--- config.mk ---
export PLATFORM = asap7
export DESIGN_NAME = calc_ctrl4
export DESIGN_NICKNAME = d
export VERILOG_FILES = /design/src/rtl/calc_pkg.sv /design/src/rtl/addsub4.sv /design/src/rtl/calc_ctrl4.sv
export SDC_FILE = /design/constraint.sdc
export NUM_CORES = 1
export LEC_CHECK = 0
export BUFFER_PORTS_ARGS = -buffer_cell BUFx2_ASAP7_75t_R
export CORE_MARGIN = 0.5
export CORE_UTILIZATION = 28
export CORNER = TC
export CTS_CLUSTER_SIZE = 10
export DETAILED_ROUTE_END_ITERATION = 16
export SLEW_MARGIN = 20
export SYNTH_ARGS = -nofsm -noshare
export SYNTH_HDL_FRONTEND = slang
export SYNTH_HIERARCHICAL = 1
export SYNTH_MINIMUM_KEEP_SIZE = 0
export SYNTH_SLANG_ARGS = --single-unit
--- constraint.sdc ---
# times in ps, capacitances in fF
create_clock -name clk -period 790 [get_ports clk]
set_clock_uncertainty 10 [all_clocks]
set_input_delay 118.5 -clock clk [delete_from_list [all_inputs] [get_ports clk]]
set_output_delay 118.5 -clock clk [all_outputs]
set_load 2 [all_outputs]
--- src/rtl/calc_pkg.sv ---
// Shared definitions for the 4-bit calculator controller: data width,
// opcode encodings and the controller state enumeration.
package calc_pkg;

    localparam int DW = 4;

    localparam logic [1:0] OP_LOAD = 2'b00;
    localparam logic [1:0] OP_ADD  = 2'b01;
    localparam logic [1:0] OP_SUB  = 2'b10;
    localparam logic [1:0] OP_MUL  = 2'b11;

    typedef enum logic [1:0] {
        S_IDLE = 2'b00,
        S_EXEC = 2'b01,
        S_MUL  = 2'b10,
        S_DONE = 2'b11
    } state_t;

endpackage

--- src/rtl/addsub4.sv ---
// Shared 4-bit adder/subtractor: A + (B ^ {sub}) + sub, with carry-out and
// signed-overflow flags.
module addsub4
    import calc_pkg::*;
(
    input  logic [DW-1:0] i_a,
    input  logic [DW-1:0] i_b,
    input  logic          i_sub,
    output logic [DW-1:0] o_sum,
    output logic          o_carry,
    output logic          o_ovf
);

    logic [DW-1:0] w_b;
    logic [DW:0]   w_full;

    assign w_b     = i_b ^ {DW{i_sub}};
    assign w_full  = {1'b0, i_a} + {1'b0, w_b} + {{DW{1'b0}}, i_sub};
    assign o_sum   = w_full[DW-1:0];
    assign o_carry = w_full[DW];
    // Overflow when both addend signs agree but the result sign differs.
    assign o_ovf   = (i_a[DW-1] == w_b[DW-1]) && (o_sum[DW-1] != i_a[DW-1]);

endmodule

--- src/rtl/calc_ctrl4.sv ---
// Accumulator calculator controller: LOAD/ADD/SUB in one EXEC cycle, MUL by
// repeated addition, all through a single shared addsub4 datapath.
module calc_ctrl4
    import calc_pkg::*;
(
    input  logic          clk,
    input  logic          rst_n,
    input  logic          start,
    input  logic [1:0]    op,
    input  logic [DW-1:0] operand,
    output logic          ready,
    output logic          done,
    output logic [DW-1:0] acc,
    output logic          cout,
    output logic          ovf
);

    state_t        r_state;
    state_t        w_state_nxt;
    logic          r_ready;
    logic          r_done;
    logic [1:0]    r_op;
    logic [DW-1:0] r_operand;
    logic [DW-1:0] r_acc;
    logic [DW-1:0] r_prod;
    logic [DW-1:0] r_mcand;
    logic [DW-1:0] r_cnt;
    logic          r_mul_c;
    logic          r_cout;
    logic          r_ovf;

    logic [DW-1:0] w_a;
    logic [DW-1:0] w_b;
    logic          w_sub;
    logic [DW-1:0] w_sum;
    logic          w_carry;
    logic          w_ovf;

    // Next-state decode.
    always_comb begin
        w_state_nxt = r_state;
        case (r_state)
            S_IDLE: begin
                if (start) begin
                    w_state_nxt = (op == OP_MUL) ? S_MUL : S_EXEC;
                end else begin
                    w_state_nxt = S_IDLE;
                end
            end
            S_EXEC: w_state_nxt = S_DONE;
            S_MUL: begin
                if (r_cnt == 4'd0) begin
                    w_state_nxt = S_DONE;
                end else begin
                    w_state_nxt = S_MUL;
                end
            end
            S_DONE:  w_state_nxt = S_IDLE;
            default: w_state_nxt = S_IDLE;
        endcase
    end

    // State register; ready/done are registered from the next state.
    always_ff @(posedge clk or negedge rst_n) begin
        if (!rst_n) begin
            r_state <= S_IDLE;
            r_ready <= 1'b1;
            r_done  <= 1'b0;
        end else begin
            r_state <= w_state_nxt;
            r_ready <= (w_state_nxt == S_IDLE);
            r_done  <= (w_state_nxt == S_DONE);
        end
    end

    // Datapath operand mux: MUL accumulates prod + mcand, EXEC uses acc/operand.
    always_comb begin
        w_a   = r_acc;
        w_b   = r_operand;
        w_sub = 1'b0;
        if (r_state == S_MUL) begin
            w_a = r_prod;
            w_b = r_mcand;
        end else begin
            w_sub = (r_op == OP_SUB);
        end
    end

    addsub4 u_addsub4 (
        .i_a     (w_a),
        .i_b     (w_b),
        .i_sub   (w_sub),
        .o_sum   (w_sum),
        .o_carry (w_carry),
        .o_ovf   (w_ovf)
    );

    // Operand latching, accumulator/flag updates and the multiply loop.
    always_ff @(posedge clk or negedge rst_n) begin
        if (!rst_n) begin
            r_op      <= OP_LOAD;
            r_operand <= 4'd0;
            r_acc     <= 4'd0;
            r_prod    <= 4'd0;
            r_mcand   <= 4'd0;
            r_cnt     <= 4'd0;
            r_mul_c   <= 1'b0;
            r_cout    <= 1'b0;
            r_ovf     <= 1'b0;
        end else begin
            case (r_state)
                S_IDLE: begin
                    if (start) begin
                        r_op      <= op;
                        r_operand <= operand;
                        if (op == OP_MUL) begin
                            r_mcand <= r_acc;
                            r_cnt   <= operand;
                            r_prod  <= 4'd0;
                            r_mul_c <= 1'b0;
                        end
                    end
                end
                S_EXEC: begin
                    if (r_op == OP_LOAD) begin
                        r_acc  <= r_operand;
                        r_cout <= 1'b0;
                        r_ovf  <= 1'b0;
                    end else begin
                        r_acc  <= w_sum;
                        r_cout <= w_carry;
                        r_ovf  <= w_ovf;
                    end
                end
                S_MUL: begin
                    if (r_cnt != 4'd0) begin
                        r_prod  <= w_sum;
                        r_cnt   <= r_cnt - 4'd1;
                        r_mul_c <= r_mul_c | w_carry;
                    end else begin
                        r_acc  <= r_prod;
                        r_cout <= r_mul_c;
                        r_ovf  <= 1'b0;
                    end
                end
                default: begin
                end
            endcase
        end
    end

    assign ready = r_ready;
    assign done  = r_done;
    assign acc   = r_acc;
    assign cout  = r_cout;
    assign ovf   = r_ovf;

endmodule
## Word-level counts from Yosys, hierarchy flattened

Cells that the tools add are included.

| storage, ports and cells | value |
|---|---|
| bits of input ports | 9 |
| output and inout port bits | 8 |
| register bits | 29 |
| logic and storage cells | 69 |

| cells by class | value |
|---|---|
| bitwise logic cells | 2 |
| reductions and logical operators | 12 |
| muxes and demuxes | 28 |
| $add $sub $neg | 3 |
| eq/ne operators | 12 |

Operator list:

| cell | count |
|---|---|
| two-way mux 4 bit | 10 |
| one-hot mux 4 bit (2 select lines) | 3 |
| == test 2 bit (second input constant) | 5 |
| two-way mux 1 bit | 9 |
| one-hot mux 2 bit (4 select lines) | 1 |
| logical NOT 2 bit | 3 |
| != test 2 bit (second input constant) | 3 |
| one-hot mux 1 bit (2 select lines) | 3 |
| adder 4 x 4 -> 5 bit | 1 |
| adder 5 x 1 -> 5 bit | 1 |
| logical NOT 4 bit | 1 |
| two-way mux 2 bit | 2 |
| AND reduction 2 bit | 2 |
| AND reduction 4 bit | 1 |
| nonzero test 2 bit | 2 |
| nonzero test 4 bit | 1 |
| subtractor 4 x 1 -> 4 bit (second input constant) | 1 |
| XOR 4 bit | 1 |
| AND reduction 3 bit | 1 |
| == test 2 x 1 -> 1 bit (second input constant) | 1 |
| != test 2 x 1 -> 1 bit (second input constant) | 1 |
| == test 1 bit | 1 |
| logical AND 1 bit | 1 |
| != test 1 bit | 1 |
| OR 1 bit | 1 |

## Depth between registers and ports, before layout

Gate-level depths: netlist (run 1).

| logic depth | value |
|---|---|
| word-level depth | 9 |
| gate-level depth with buffers | 15 |
| depth with buffers taken out | 12 |

## Modules after synthesis

The synthesis (run 1) kept the hierarchy.

By module, submodules not included:

| module | seq. area each (um^2) | cells each | area an instance (um^2) | times used |
|---|---|---|---|---|
| calc_ctrl4 | 10.993 | 169 | 24.130 | 1 |
| addsub4 | 0.000 | 38 | 4.389 | 1 |

## Least setup slack after synthesis (run 1)

Ideal clock, no wire load.

| path | value |
|---|---|
| path kind | register to register |
| start | register r_state[1] |
| end | register r_acc[2] (netlist: acc[2]) |
| slack | 332.4 ps |
| data required time | 752.5 ps |
| data arrival time | 420.0 ps |
| buffers on the path | 2 |
| clock period less this slack | 457.6 ps |
| cell stages (with the launch flop) | 15 |
| setup time | 27.5 ps |
| path through | DFFASRHQNx1 BUFx6f INVx2 BUFx2 AND3x1 AOI21x1 AND2x2 AO21x1 FAx1 XNOR2x2 XNOR2x2 AOI21x1 AO21x1 AO21x1 OAI21x1 |

| between the ends | value |
|---|---|
| elaborated cells on any way between the ends | 13 |
| those cells by class | add/sub (2); eq/ne (3); mux (5); bitwise (1); reduce/logical (2) |

RTL lines:

| what | RTL line | source |
|---|---|---|
| start: declaration | calc_ctrl4.sv:18 | `state_t r_state;` |
| start signal: assignment | calc_ctrl4.sv:70 | `r_state <= w_state_nxt;` |
| == test 2 bit | calc_ctrl4.sv:81 | `if (r_state == S_MUL) begin` |
| two-way mux 4 bit | calc_ctrl4.sv:81 |  |
| net w_a[0] | calc_ctrl4.sv:32 | `logic [DW-1:0] w_a;` |
| adder 4 x 4 -> 5 bit | addsub4.sv:18 | `assign w_full = {1'b0, i_a} + {1'b0, w_b} + {{DW{1'b0}}, i_sub};` |
| adder 5 x 1 -> 5 bit | addsub4.sv:18 |  |
| net w_sum[2] | calc_ctrl4.sv:35 | `logic [DW-1:0] w_sum;` |
| two-way mux 4 bit | calc_ctrl4.sv:125 | `if (r_op == OP_LOAD) begin` |
| one-hot mux 4 bit (2 select lines) | calc_ctrl4.sv:111 | `case (r_state)` |
| end signal: assignment | calc_ctrl4.sv:126 | `r_acc <= r_operand;` |
| end signal: assignment | calc_ctrl4.sv:130 | `r_acc <= w_sum;` |
| end signal: assignment | calc_ctrl4.sv:141 | `r_acc <= r_prod;` |
| end: declaration | calc_ctrl4.sv:24 | `logic [DW-1:0] r_acc;` |

The timed path passes the listed nets, and every way through them passes these cells.
A chain may end at the register's enable or synchronous reset.

## Final worst setup path (run 1)

| path | value |
|---|---|
| start | register r_state[0] |
| end | register r_acc[2] (netlist: acc[2]) |

| between the ends | value |
|---|---|
| cells in the longest elaborated chain, start to end | 7 |
| elaborated cells on any way between the ends | 13 |
| those cells by class | add/sub (2); eq/ne (3); mux (5); bitwise (1); reduce/logical (2) |

Ends and longest elaborated chain:

| what | RTL line | source |
|---|---|---|
| == test 2 bit * | calc_ctrl4.sv:81 |  |
| two-way mux 1 bit * | calc_ctrl4.sv:81 |  |
| net w_sub | calc_ctrl4.sv:34 | `logic w_sub;` |
| XOR 4 bit | addsub4.sv:17 | `assign w_b = i_b ^ {DW{i_sub}};` |
| adder 4 x 4 -> 5 bit | addsub4.sv:18 |  |
| adder 5 x 1 -> 5 bit * | addsub4.sv:18 |  |
| net w_sum[2] | calc_ctrl4.sv:35 |  |
| two-way mux 4 bit * | calc_ctrl4.sv:125 |  |
| one-hot mux 4 bit (2 select lines) * | calc_ctrl4.sv:111 |  |

The timed path passes the listed nets; every way through them passes the cells marked *.

==> results of run 1 <==
## cells in the final DEF, fill, tap and decap left out, types with 3 or more instances in the layout
cell type,synthesis,layout
XOR2x2,3,3
NOR2x1,6,6
BUFx2,5,22
TIEHIx1,1,29
OAI21x1,6,6
NAND2x1,10,10
INVx1,27,27
AO21x1,25,25
OA21x2,8,8
AOI21x1,14,14
AND2x2,7,7
OA211x2,10,10
DFFASRHQNx1,29,29
OR3x1,8,8
XNOR2x2,4,4
AND3x1,11,11
AO22x2,3,3
## area by class of cell
class | instances | area share [%]
Multi-Input combinational cell | 136 | 45.91
Clock buffer | 7 | 1.876
Inverter | 31 | 4.466
Tap cell | 74 | 6.610
Sequential cell | 29 | 33.68
Timing Repair Buffer | 16 | 3.573
Tie cell | 29 | 3.886
## logic make-up (layout without fill, tap and decap cells)
| family | count (synthesis) | count (layout) | share of synthesized area (%) |
|---|---|---|---|
| AND/OR/NAND/NOR | 51 | 51 | 17.54 |
| flip-flops | 29 | 29 | 38.55 |
| AO/OA/AOI/OAI | 75 | 75 | 29.29 |
| XOR/XNOR | 8 | 8 | 4.550 |
| adder cells (fa/ha/maj) | 2 | 2 | 1.176 |
| other | 1 | 29 | 0.1534 |
| buffers and inverters | 41 | 54 | 8.742 |
## synthesized netlist by cell type (2+ instances only)
| master | number |
|---|---|
| NAND2x1 | 10 |
| AO21x1 | 25 |
| XNOR2x2 | 4 |
| INVx1 | 27 |
| AOI21x1 | 14 |
| DFFASRHQNx1 | 29 |
| AO22x1 | 2 |
| XOR2x2 | 3 |
| AO22x2 | 3 |
| AND4x1 | 2 |
| OR3x1 | 8 |
| NOR2x1 | 6 |
| OAI21x1 | 6 |
| AND3x1 | 11 |
| BUFx2 | 5 |
| INVx2 | 2 |
| AND2x2 | 7 |
| OA21x2 | 8 |
| BUFx6f | 4 |
| NOR2x2 | 2 |
| OAI22x1 | 2 |
| OA211x2 | 10 |
## how the worst max path moves through the flow
stage | from | to | slack [ps] | cells after the start
CTS | r_state[0] | acc[2] | 265 | 10
detailed placement | r_state[0] | acc[2] | 265 | 10
global placement | r_state[0] | acc[2] | 272 | 10
floorplan | r_state[1] | acc[2] | 332 | 14
finish | r_state[0] | acc[2] | 260 | 10
global route | r_state[0] | acc[2] | 249 | 10
## layer usage
metal  vias up  wire (um)  GRT usage, %
M1         754          -             -
M5           0          7         1.532
M2        1160        243         14.42
M7           -          0             0
M6           0          0             0
M3          84        273         11.40
M4          14         33         1.743
## state kept, by name (all words and copies together), names as in the netlist
name / cells
acc: 4
cout: 1
done: 1
ovf: 1
r_cnt: 4
r_mcand: 4
r_mul_c: 1
r_op: 2
r_operand: 4
r_prod: 4
r_state: 2
ready: 1
## metrics by stage
| step | std cells | hold slack [ps] | util (%) | setup WS (ps) | instance area, um^2 |
|---|---|---|---|---|---|
| 2_1_floorplan | 235 | 45.54 | - | 332.4 | 29.74 |
| 3_3_place_gp | 315 | 47.15 | 31.92 | 271.9 | 32.03 |
| 3_5_place_dp | 315 | 48.03 | 31.92 | 265.3 | 32.03 |
| 4_1_cts | 322 | 47.43 | 32.53 | 265.4 | 32.64 |
| 5_1_grt | 322 | 49.20 | 32.53 | 248.9 | 32.64 |
| 6_report | 322 | 47.01 | 32.53 | 260.2 | 32.64 |
==> key figures, run 1 <==
Worst setup path
  • Crit-path slowest cell: DFFASRHQNx1
  • Worst R2R Start: r_state[0]
  • Arrival @ worst endpoint: 551 ps
  • Crit-path cells: NAND2x2, AND3x1, XOR2x2, FAx1, XNOR2x2, XNOR2x2, AOI21x1, AO21x1, AO21x1, OAI21x1
  • Startpoint type of the worst setup path: flop
  • Flop2flop setup slack: 260 ps
  • Largest stage delay, worst path: 124 ps
  • R2R cell count: 10
  • Data required, critical path: 811 ps
  • CP max FO: 19
  • Setup CP Type: reg -> reg
  • CP bufs+invs: 0
  • Top Family by Delay on Critical Path: simple AND/OR/NAND/NOR gates
  • CP Capture Type: flop
  • RR Endpoint: acc[2]

Die
  • Die Ht: 11.09 um
  • Core area: 100.3 um^2
  • Initial Utilization: 28.42%
  • # rows: 37
  • Die X: 11.09 um
  • Die Area: 123.0 um^2
  • I/O pin count: 17

Timing
  • Slew margin rel.: 50.49%
  • Crit path time final: 529.8 ps
  • Final Max Tran Viols: 0
  • Slew @ Worst Pin: 158.4 ps
  • Final setup viols: 0
  • Final hold violation count: 0
  • Tcrit/Tclk final: 67.06%
  • Setup TNS: 0 ps
  • RSZ-0062 raised after global routing: no
  • FMAX: 1888 MHz

Clocking
  • CTS Buffer Depth: 2
  • Setup Fix Bufs, Post-CTS: 0
  • CTS Sinks: 29
  • CTS tree: done
  • Post-CTS resize count: 0
  • CTS clk-pin slew, worst paths: 28 ps
  • CTS root buffer: BUFx2
  • Worst skew pair latency: 50 ps
  • CTS Buf Count: 5
  • CTS Hold Bufs: 0
  • H-tree levels: 2

Logic synthesis
  • Post-synth top area share: 38.55%
  • Avg Cell Area, Syn: 0.1378 um^2
  • Register area share after synthesis: 38.55%
  • Mapped cell area: 28.52 um^2
  • Yosys warning total: 33
  • Seq cells post-synth: 29
  • Top cell type by total area after synthesis: DFFASRHQNx1
  • Synth cell types: 39
  • Post-synthesis cell count: 207
  • Top FF cell, synth: DFFASRHQNx1
  • Top post-synthesis cells by area: DFFASRHQNx1 (39%), AO21x1 (7.7%), AOI21x1 (5.7%)
  • Fraction of registers with async set/reset: 100.0%

Finish
  • Antenna fix cells: 0
  • P&R area growth vs syn: 14.47%
  • Area occupied by multi-input gates: 14.99 um^2
  • Fraction of layout cells with a size suffix above 1: 29.44%
  • Fin nets: 258
  • # fillers: 471
  • Storage cell area: 10.99 um^2

GRT
  • Largest net degree at the start of global routing: 30
  • Gr ovfl total: 0
  • GR Util All Layers: 5.949%
  • First-pass GRT wire length: 902 um
  • Vias in the first global route: 1817

Place
  • Port buffer count: 16
  • Routability Congestion: 0.5488
  • HPWL after DPL: 423.5 um

Hold path
  • Worst Hold Depth: 1
  • Hold path start: r_mul_c
  • Worst Hold Class: reg -> reg
  • Worst Hold Path EP: r_mul_c

Detailed routing
  • Antenna Nets Post-Route: 0
  • Total wire length: 558 um
  • Routed len/inst: 1.733 um
  • DR vias/cell: 6.248
  • DR vias: 2012
  • Drt first pass iters: 3
  • Iteration-0 DRC Markers: 37
  • Post-route DRC: 0

Outcome
  • Status: completed

Run
  • Max Cap Viol: 0
Power of run 1 is left out: the tool's default activity adds up to more than one toggle a clock period on the data nets, which glitch-free logic cannot reach.
==> inputs of run 2 (changes only) <==
==> constraint.sdc (replaced) <==
# times in ps, capacitances in fF
create_clock -name clk -period 510 [get_ports clk]
set_clock_uncertainty 10 [all_clocks]
set_input_delay 76.5 -clock clk [delete_from_list [all_inputs] [get_ports clk]]
set_output_delay 76.5 -clock clk [all_outputs]
set_load 2 [all_outputs]
==> key figures, run 2 (synthesis gave the netlist of run 1 again) <==
Timing
  • Final Max Tran Viols: 0 (unchanged)
  • Slew margin rel.: 58.66% (was 50.49%)
  • Final setup viols: 0 (unchanged)
  • Setup TNS: 0 ps (unchanged)
  • FMAX: 2167 MHz (was 1888 MHz)
  • Slew @ Worst Pin: 132.3 ps (was 158.4 ps)
  • Crit path time final: 461.5 ps (was 529.8 ps)
  • Final hold violation count: 0 (unchanged)
  • Tcrit/Tclk final: 90.49% (was 67.06%)
  • RSZ-0062 raised after global routing: no (unchanged)

Detailed routing
  • Drt first pass iters: 4 (was 3)
  • Antenna Nets Post-Route: 0 (unchanged)
  • DR vias/cell: 6.239 (was 6.248)
  • Post-route DRC: 0 (unchanged)
  • Iteration-0 DRC Markers: 34 (was 37)
  • Total wire length: 569 um (was 558 um)
  • Routed len/inst: 1.745 um (was 1.733 um)
  • DR vias: 2034 (was 2012)

Clocking
  • CTS clk-pin slew, worst paths: 28 ps (about the same)
  • CTS Sinks: 29 (unchanged)
  • Setup Fix Bufs, Post-CTS: 0 (unchanged)
  • CTS Hold Bufs: 0 (unchanged)
  • CTS Buffer Depth: 2 (unchanged)
  • CTS Buf Count: 5 (unchanged)
  • CTS tree: done (unchanged)
  • H-tree levels: 2 (unchanged)
  • Worst skew pair latency: 50 ps (about the same)
  • CTS root buffer: BUFx2 (unchanged)
  • Post-CTS resize count: 0 (unchanged)

Place
  • Routability Congestion: 0.5422 (was 0.5488)
  • Port buffer count: 16 (unchanged)
  • Area after DPL: 32.38 um^2 (was 32.03 um^2)
  • Placed Cells: 319 (was 315)
  • HPWL after DPL: 436.1 um (was 423.5 um)

Worst setup path
  • Largest stage delay, worst path: 66 ps (was 124 ps)
  • Data required, critical path: 531 ps (was 811 ps)
  • CP max FO: 15 (was 19)
  • Setup CP Type: reg -> reg (unchanged)
  • Arrival @ worst endpoint: 483 ps (was 551 ps)
  • CP bufs+invs: 1 (was 0)
  • Crit-path cells: INVx2, NAND2x2, AND3x1, XOR2x2, FAx1, XNOR2x2, XNOR2x2, AOI21x1, AO21x1, AO21x1, OAI21x1 (was NAND2x2, AND3x1, XOR2x2, FAx1, XNOR2x2, XNOR2x2, AOI21x1, AO21x1, AO21x1, OAI21x1)
  • Top Family by Delay on Critical Path: XOR/XNOR gates (was simple AND/OR/NAND/NOR gates)
  • CP Capture Type: flop (unchanged)
  • Startpoint type of the worst setup path: flop (unchanged)
  • Crit-path slowest cell: DFFASRHQNx1 (unchanged)

Die
  • I/O pin count: 17 (unchanged)
  • Initial Utilization: 28.42% (unchanged)
  • # rows: 37 (unchanged)
  • Die Ht: 11.09 um (unchanged)
  • Core area: 100.3 um^2 (unchanged)
  • Die X: 11.09 um (unchanged)
  • Die Area: 123.0 um^2 (unchanged)

Outcome
  • Status: completed (unchanged)

GRT
  • First-pass GRT wire length: 908 um (was 902 um)
  • Vias in the first global route: 1829 (was 1817)
  • Gr ovfl total: 0 (unchanged)
  • GR Util All Layers: 5.892% (was 5.949%)
  • Largest net degree at the start of global routing: 30 (unchanged)

Finish
  • Final cell count without fillers: 326 (was 322)
  • Most frequent cells in the layout: DFFASRHQNx1 (29), TIEHIx1 (29), INVx1 (27) (unchanged)
  • Fraction of layout cells with a size suffix above 1: 30.56% (was 29.44%)
  • Fin nets: 262 (was 258)
  • Antenna fix cells: 0 (unchanged)
  • P&R area growth vs syn: 15.70% (was 14.47%)
  • Cell area after layout: 32.99 um^2 (was 32.64 um^2)

Hold path
  • Worst Hold Class: in -> async (was reg -> reg)

Run
  • Max Cap Viol: 0 (unchanged)
==> run 2: cell count changes in the layout (fill, tap and decap cells not counted) <==
| cell | previous run | this run |
|---|---|---|
| BUFx3 | 0 | 4 |
==> run 2: metal layers <==
layer / GRT usage, % / routed length (um) / up-vias / share of wire, %
M3: 11.48 / 278 / 72 / 49
M7: 0 / 0 / - / 0
M1: - / - / 763 / -
M5: 1.226 / 5 / 0 / 0.88
M4: 1.875 / 35 / 11 / 6.2
M6: 0 / 0 / 0 / 0
M2: 14.18 / 248 / 1188 / 44
==> run 2: worst reg2reg max path: stages (launching register included) <==
cell         delay, ps
DFFASRHQNx1         66
INVx2               31
NAND2x2             48
AND3x1              63
XOR2x2              40
FAx1                40
XNOR2x2             46
XNOR2x2             31
AOI21x1              9
AO21x1              25
AO21x1              22
OAI21x1             12
==> run 2: layout make-up <==
type                       count  area [um^2]
tie                           29        1.268
sequential                    29        10.99
timing repair buffer          20        1.516
multi-input combinational    136        14.99
clock buffer                   7       0.6124
tap                           74        2.158
inverter                      31        1.458
fill                         494        67.35
==> run 2: stage by stage <==
stage,worst slack [ps],utilization (%),hold WS [ps]
floorplan,52.42,-,39.83
global placement,55.73,32.27,47.92
detailed placement,52.01,32.27,47.82
CTS,52.15,32.88,34.09
global route,36.30,32.88,31.65
finish,48.48,32.88,31.84
==> run 2: worst paths after layout <==
check	start	endpoint	slack [ps]	cells past startpoint
min reg2reg	r_mul_c	r_mul_c	46	1
max in group asynchronous	rst_n	ready	398	1
max	r_state[1]	acc[2]	48	11
max reg2reg	r_state[1]	acc[2]	48	11
min	rst_n	done	32	1
min in group clk	operand[2]	r_operand[2]	35	2
Power of run 2 is left out for the same reason.
==> inputs of run 3 (changes only) <==
--- a/config.mk
+++ b/config.mk
@@ -9,6 +9,7 @@
 export CORE_MARGIN = 0.5
 export CORE_UTILIZATION = 28
 export CORNER = TC
+export CTS_BUF_LIST = BUFx8_ASAP7_75t_R BUFx16f_ASAP7_75t_R
 export CTS_CLUSTER_SIZE = 10
 export DETAILED_ROUTE_END_ITERATION = 16
 export SLEW_MARGIN = 20
==> key figures, run 3 (synthesis gave the netlist of run 1 again) <==
Outcome
  • Status: completed (unchanged)

Worst setup path
  • Arrival @ worst endpoint: 475 ps (was 483 ps)
  • Startpoint type of the worst setup path: flop (unchanged)
  • Setup CP Type: reg -> reg (unchanged)
  • CP Capture Type: flop (unchanged)
  • CP max FO: 15 (unchanged)
  • Data required, critical path: 527 ps (was 531 ps)

GRT
  • GR Util All Layers: 5.916% (was 5.892%)
  • First-pass GRT wire length: 908 um (unchanged)
  • Largest net degree at the start of global routing: 30 (unchanged)
  • Gr ovfl total: 0 (unchanged)
  • Vias in the first global route: 1823 (was 1829)

Clocking
  • CTS clk-pin slew, worst paths: 13 ps (was 28 ps)
  • CTS tree: done (unchanged)
  • CTS Buf Count: 5 (unchanged)
  • CTS Sinks: 29 (unchanged)
  • Worst skew pair latency: 46 ps (was 50 ps)
  • Setup Fix Bufs, Post-CTS: 0 (unchanged)
  • CTS Hold Bufs: 0 (unchanged)
  • CTS Buffer Depth: 2 (unchanged)
  • Post-CTS resize count: 0 (unchanged)
  • H-tree levels: 2 (unchanged)
  • CTS root buffer: BUFx8 (was BUFx2)

Detailed routing
  • DR vias/cell: 6.322 (was 6.239)
  • Iteration-0 DRC Markers: 16 (was 34)
  • Routed len/inst: 1.755 um (was 1.745 um)
  • DR vias: 2061 (was 2034)
  • Total wire length: 572 um (was 569 um)
  • Post-route DRC: 0 (unchanged)
  • Antenna Nets Post-Route: 0 (unchanged)
  • Drt first pass iters: 4 (unchanged)

Finish
  • Fin nets: 262 (unchanged)
  • # fillers: 491 (was 494)
  • Fraction of layout cells with a size suffix above 1: 30.16% (was 30.56%)
  • P&R area growth vs syn: 17.38% (was 15.70%)
  • Antenna fix cells: 0 (unchanged)
  • Most frequent cells in the layout: DFFASRHQNx1 (29), TIEHIx1 (29), INVx1 (28) (was DFFASRHQNx1 (29), TIEHIx1 (29), INVx1 (27))

Die
  • Die X: 11.09 um (unchanged)
  • Die Ht: 11.09 um (unchanged)
  • Die Area: 123.0 um^2 (unchanged)
  • Initial Utilization: 28.42% (unchanged)
  • Core area: 100.3 um^2 (unchanged)
  • I/O pin count: 17 (unchanged)
  • # rows: 37 (unchanged)

Timing
  • Final hold violation count: 0 (unchanged)
  • Final Max Tran Viols: 0 (unchanged)
  • Slew margin rel.: 59.03% (was 58.66%)
  • Crit path time final: 458.1 ps (was 461.5 ps)
  • RSZ-0062 raised after global routing: no (unchanged)
  • Slew @ Worst Pin: 131.1 ps (was 132.3 ps)
  • FMAX: 2183 MHz (was 2167 MHz)
  • Final setup viols: 0 (unchanged)
  • Setup TNS: 0 ps (unchanged)
  • Tcrit/Tclk final: 89.82% (was 90.49%)

Run
  • Max Cap Viol: 0 (unchanged)

Place
  • HPWL after DPL: 436.1 um (unchanged)
  • Port buffer count: 16 (unchanged)
  • Routability Congestion: 0.5422 (unchanged)

Hold path
  • Worst Hold Class: in -> async (unchanged)
[run 3: routing by layer]
metal  vias to the layer above  GRT usage (%)  routed length (um)
M2                        1193          14.22                 246
M6                           0              0                   0
M4                          12          1.875                  38
M7                           -              0                   0
M3                          94          11.48                 280
M5                           0          1.328                   6
M1                         762              -                   -
[run 3: worst paths after layout]
path,slack [ps],cells past startpoint,from,to
max,52,11,r_state[1],acc[2]
min,41,1,rst_n,done
max reg2reg,52,11,r_state[1],acc[2]
min reg2reg,47,1,r_mul_c,r_mul_c
max in group asynchronous,393,1,rst_n,ready
min in group clk,43,2,operand[2],r_operand[2]
[run 3: through the flow]
stage / area, um^2 / worst slack [ps] / util (%) / instances / hold slack, ps
after floorplan: 29.74 / 52.42 / - / 235 / 39.83
after global placement: 32.38 / 55.73 / 32.27 / 319 / 47.92
after detailed placement: 32.38 / 52.01 / 32.27 / 319 / 47.82
after CTS: 33.48 / 55.58 / 33.36 / 326 / 42.00
after global routing: 33.48 / 39.77 / 33.36 / 326 / 42.27
final: 33.48 / 51.93 / 33.36 / 326 / 40.55
[run 3: critical path: stages, from the launching register on]
cell	delay, ps
DFFASRHQNx1	62
INVx2	31
NAND2x2	46
AND3x1	61
XOR2x2	39
FAx1	40
XNOR2x2	46
XNOR2x2	31
AOI21x1	9
AO21x1	25
AO21x1	22
OAI21x1	12
[run 3: final cells by class]
cell class                 instances  area, um^2  area share [%]
sequential                        29       10.99           32.84
multi-input combinational        136       14.99           44.77
tie                               29       1.268           3.789
inverter                          31       1.458           4.355
tap                               74       2.158           6.446
timing repair buffer              20       1.516           4.530
clock inverter                     1     0.04374          0.1307
clock buffer                       6       1.050           3.136
Power of run 3 is left out for the same reason.
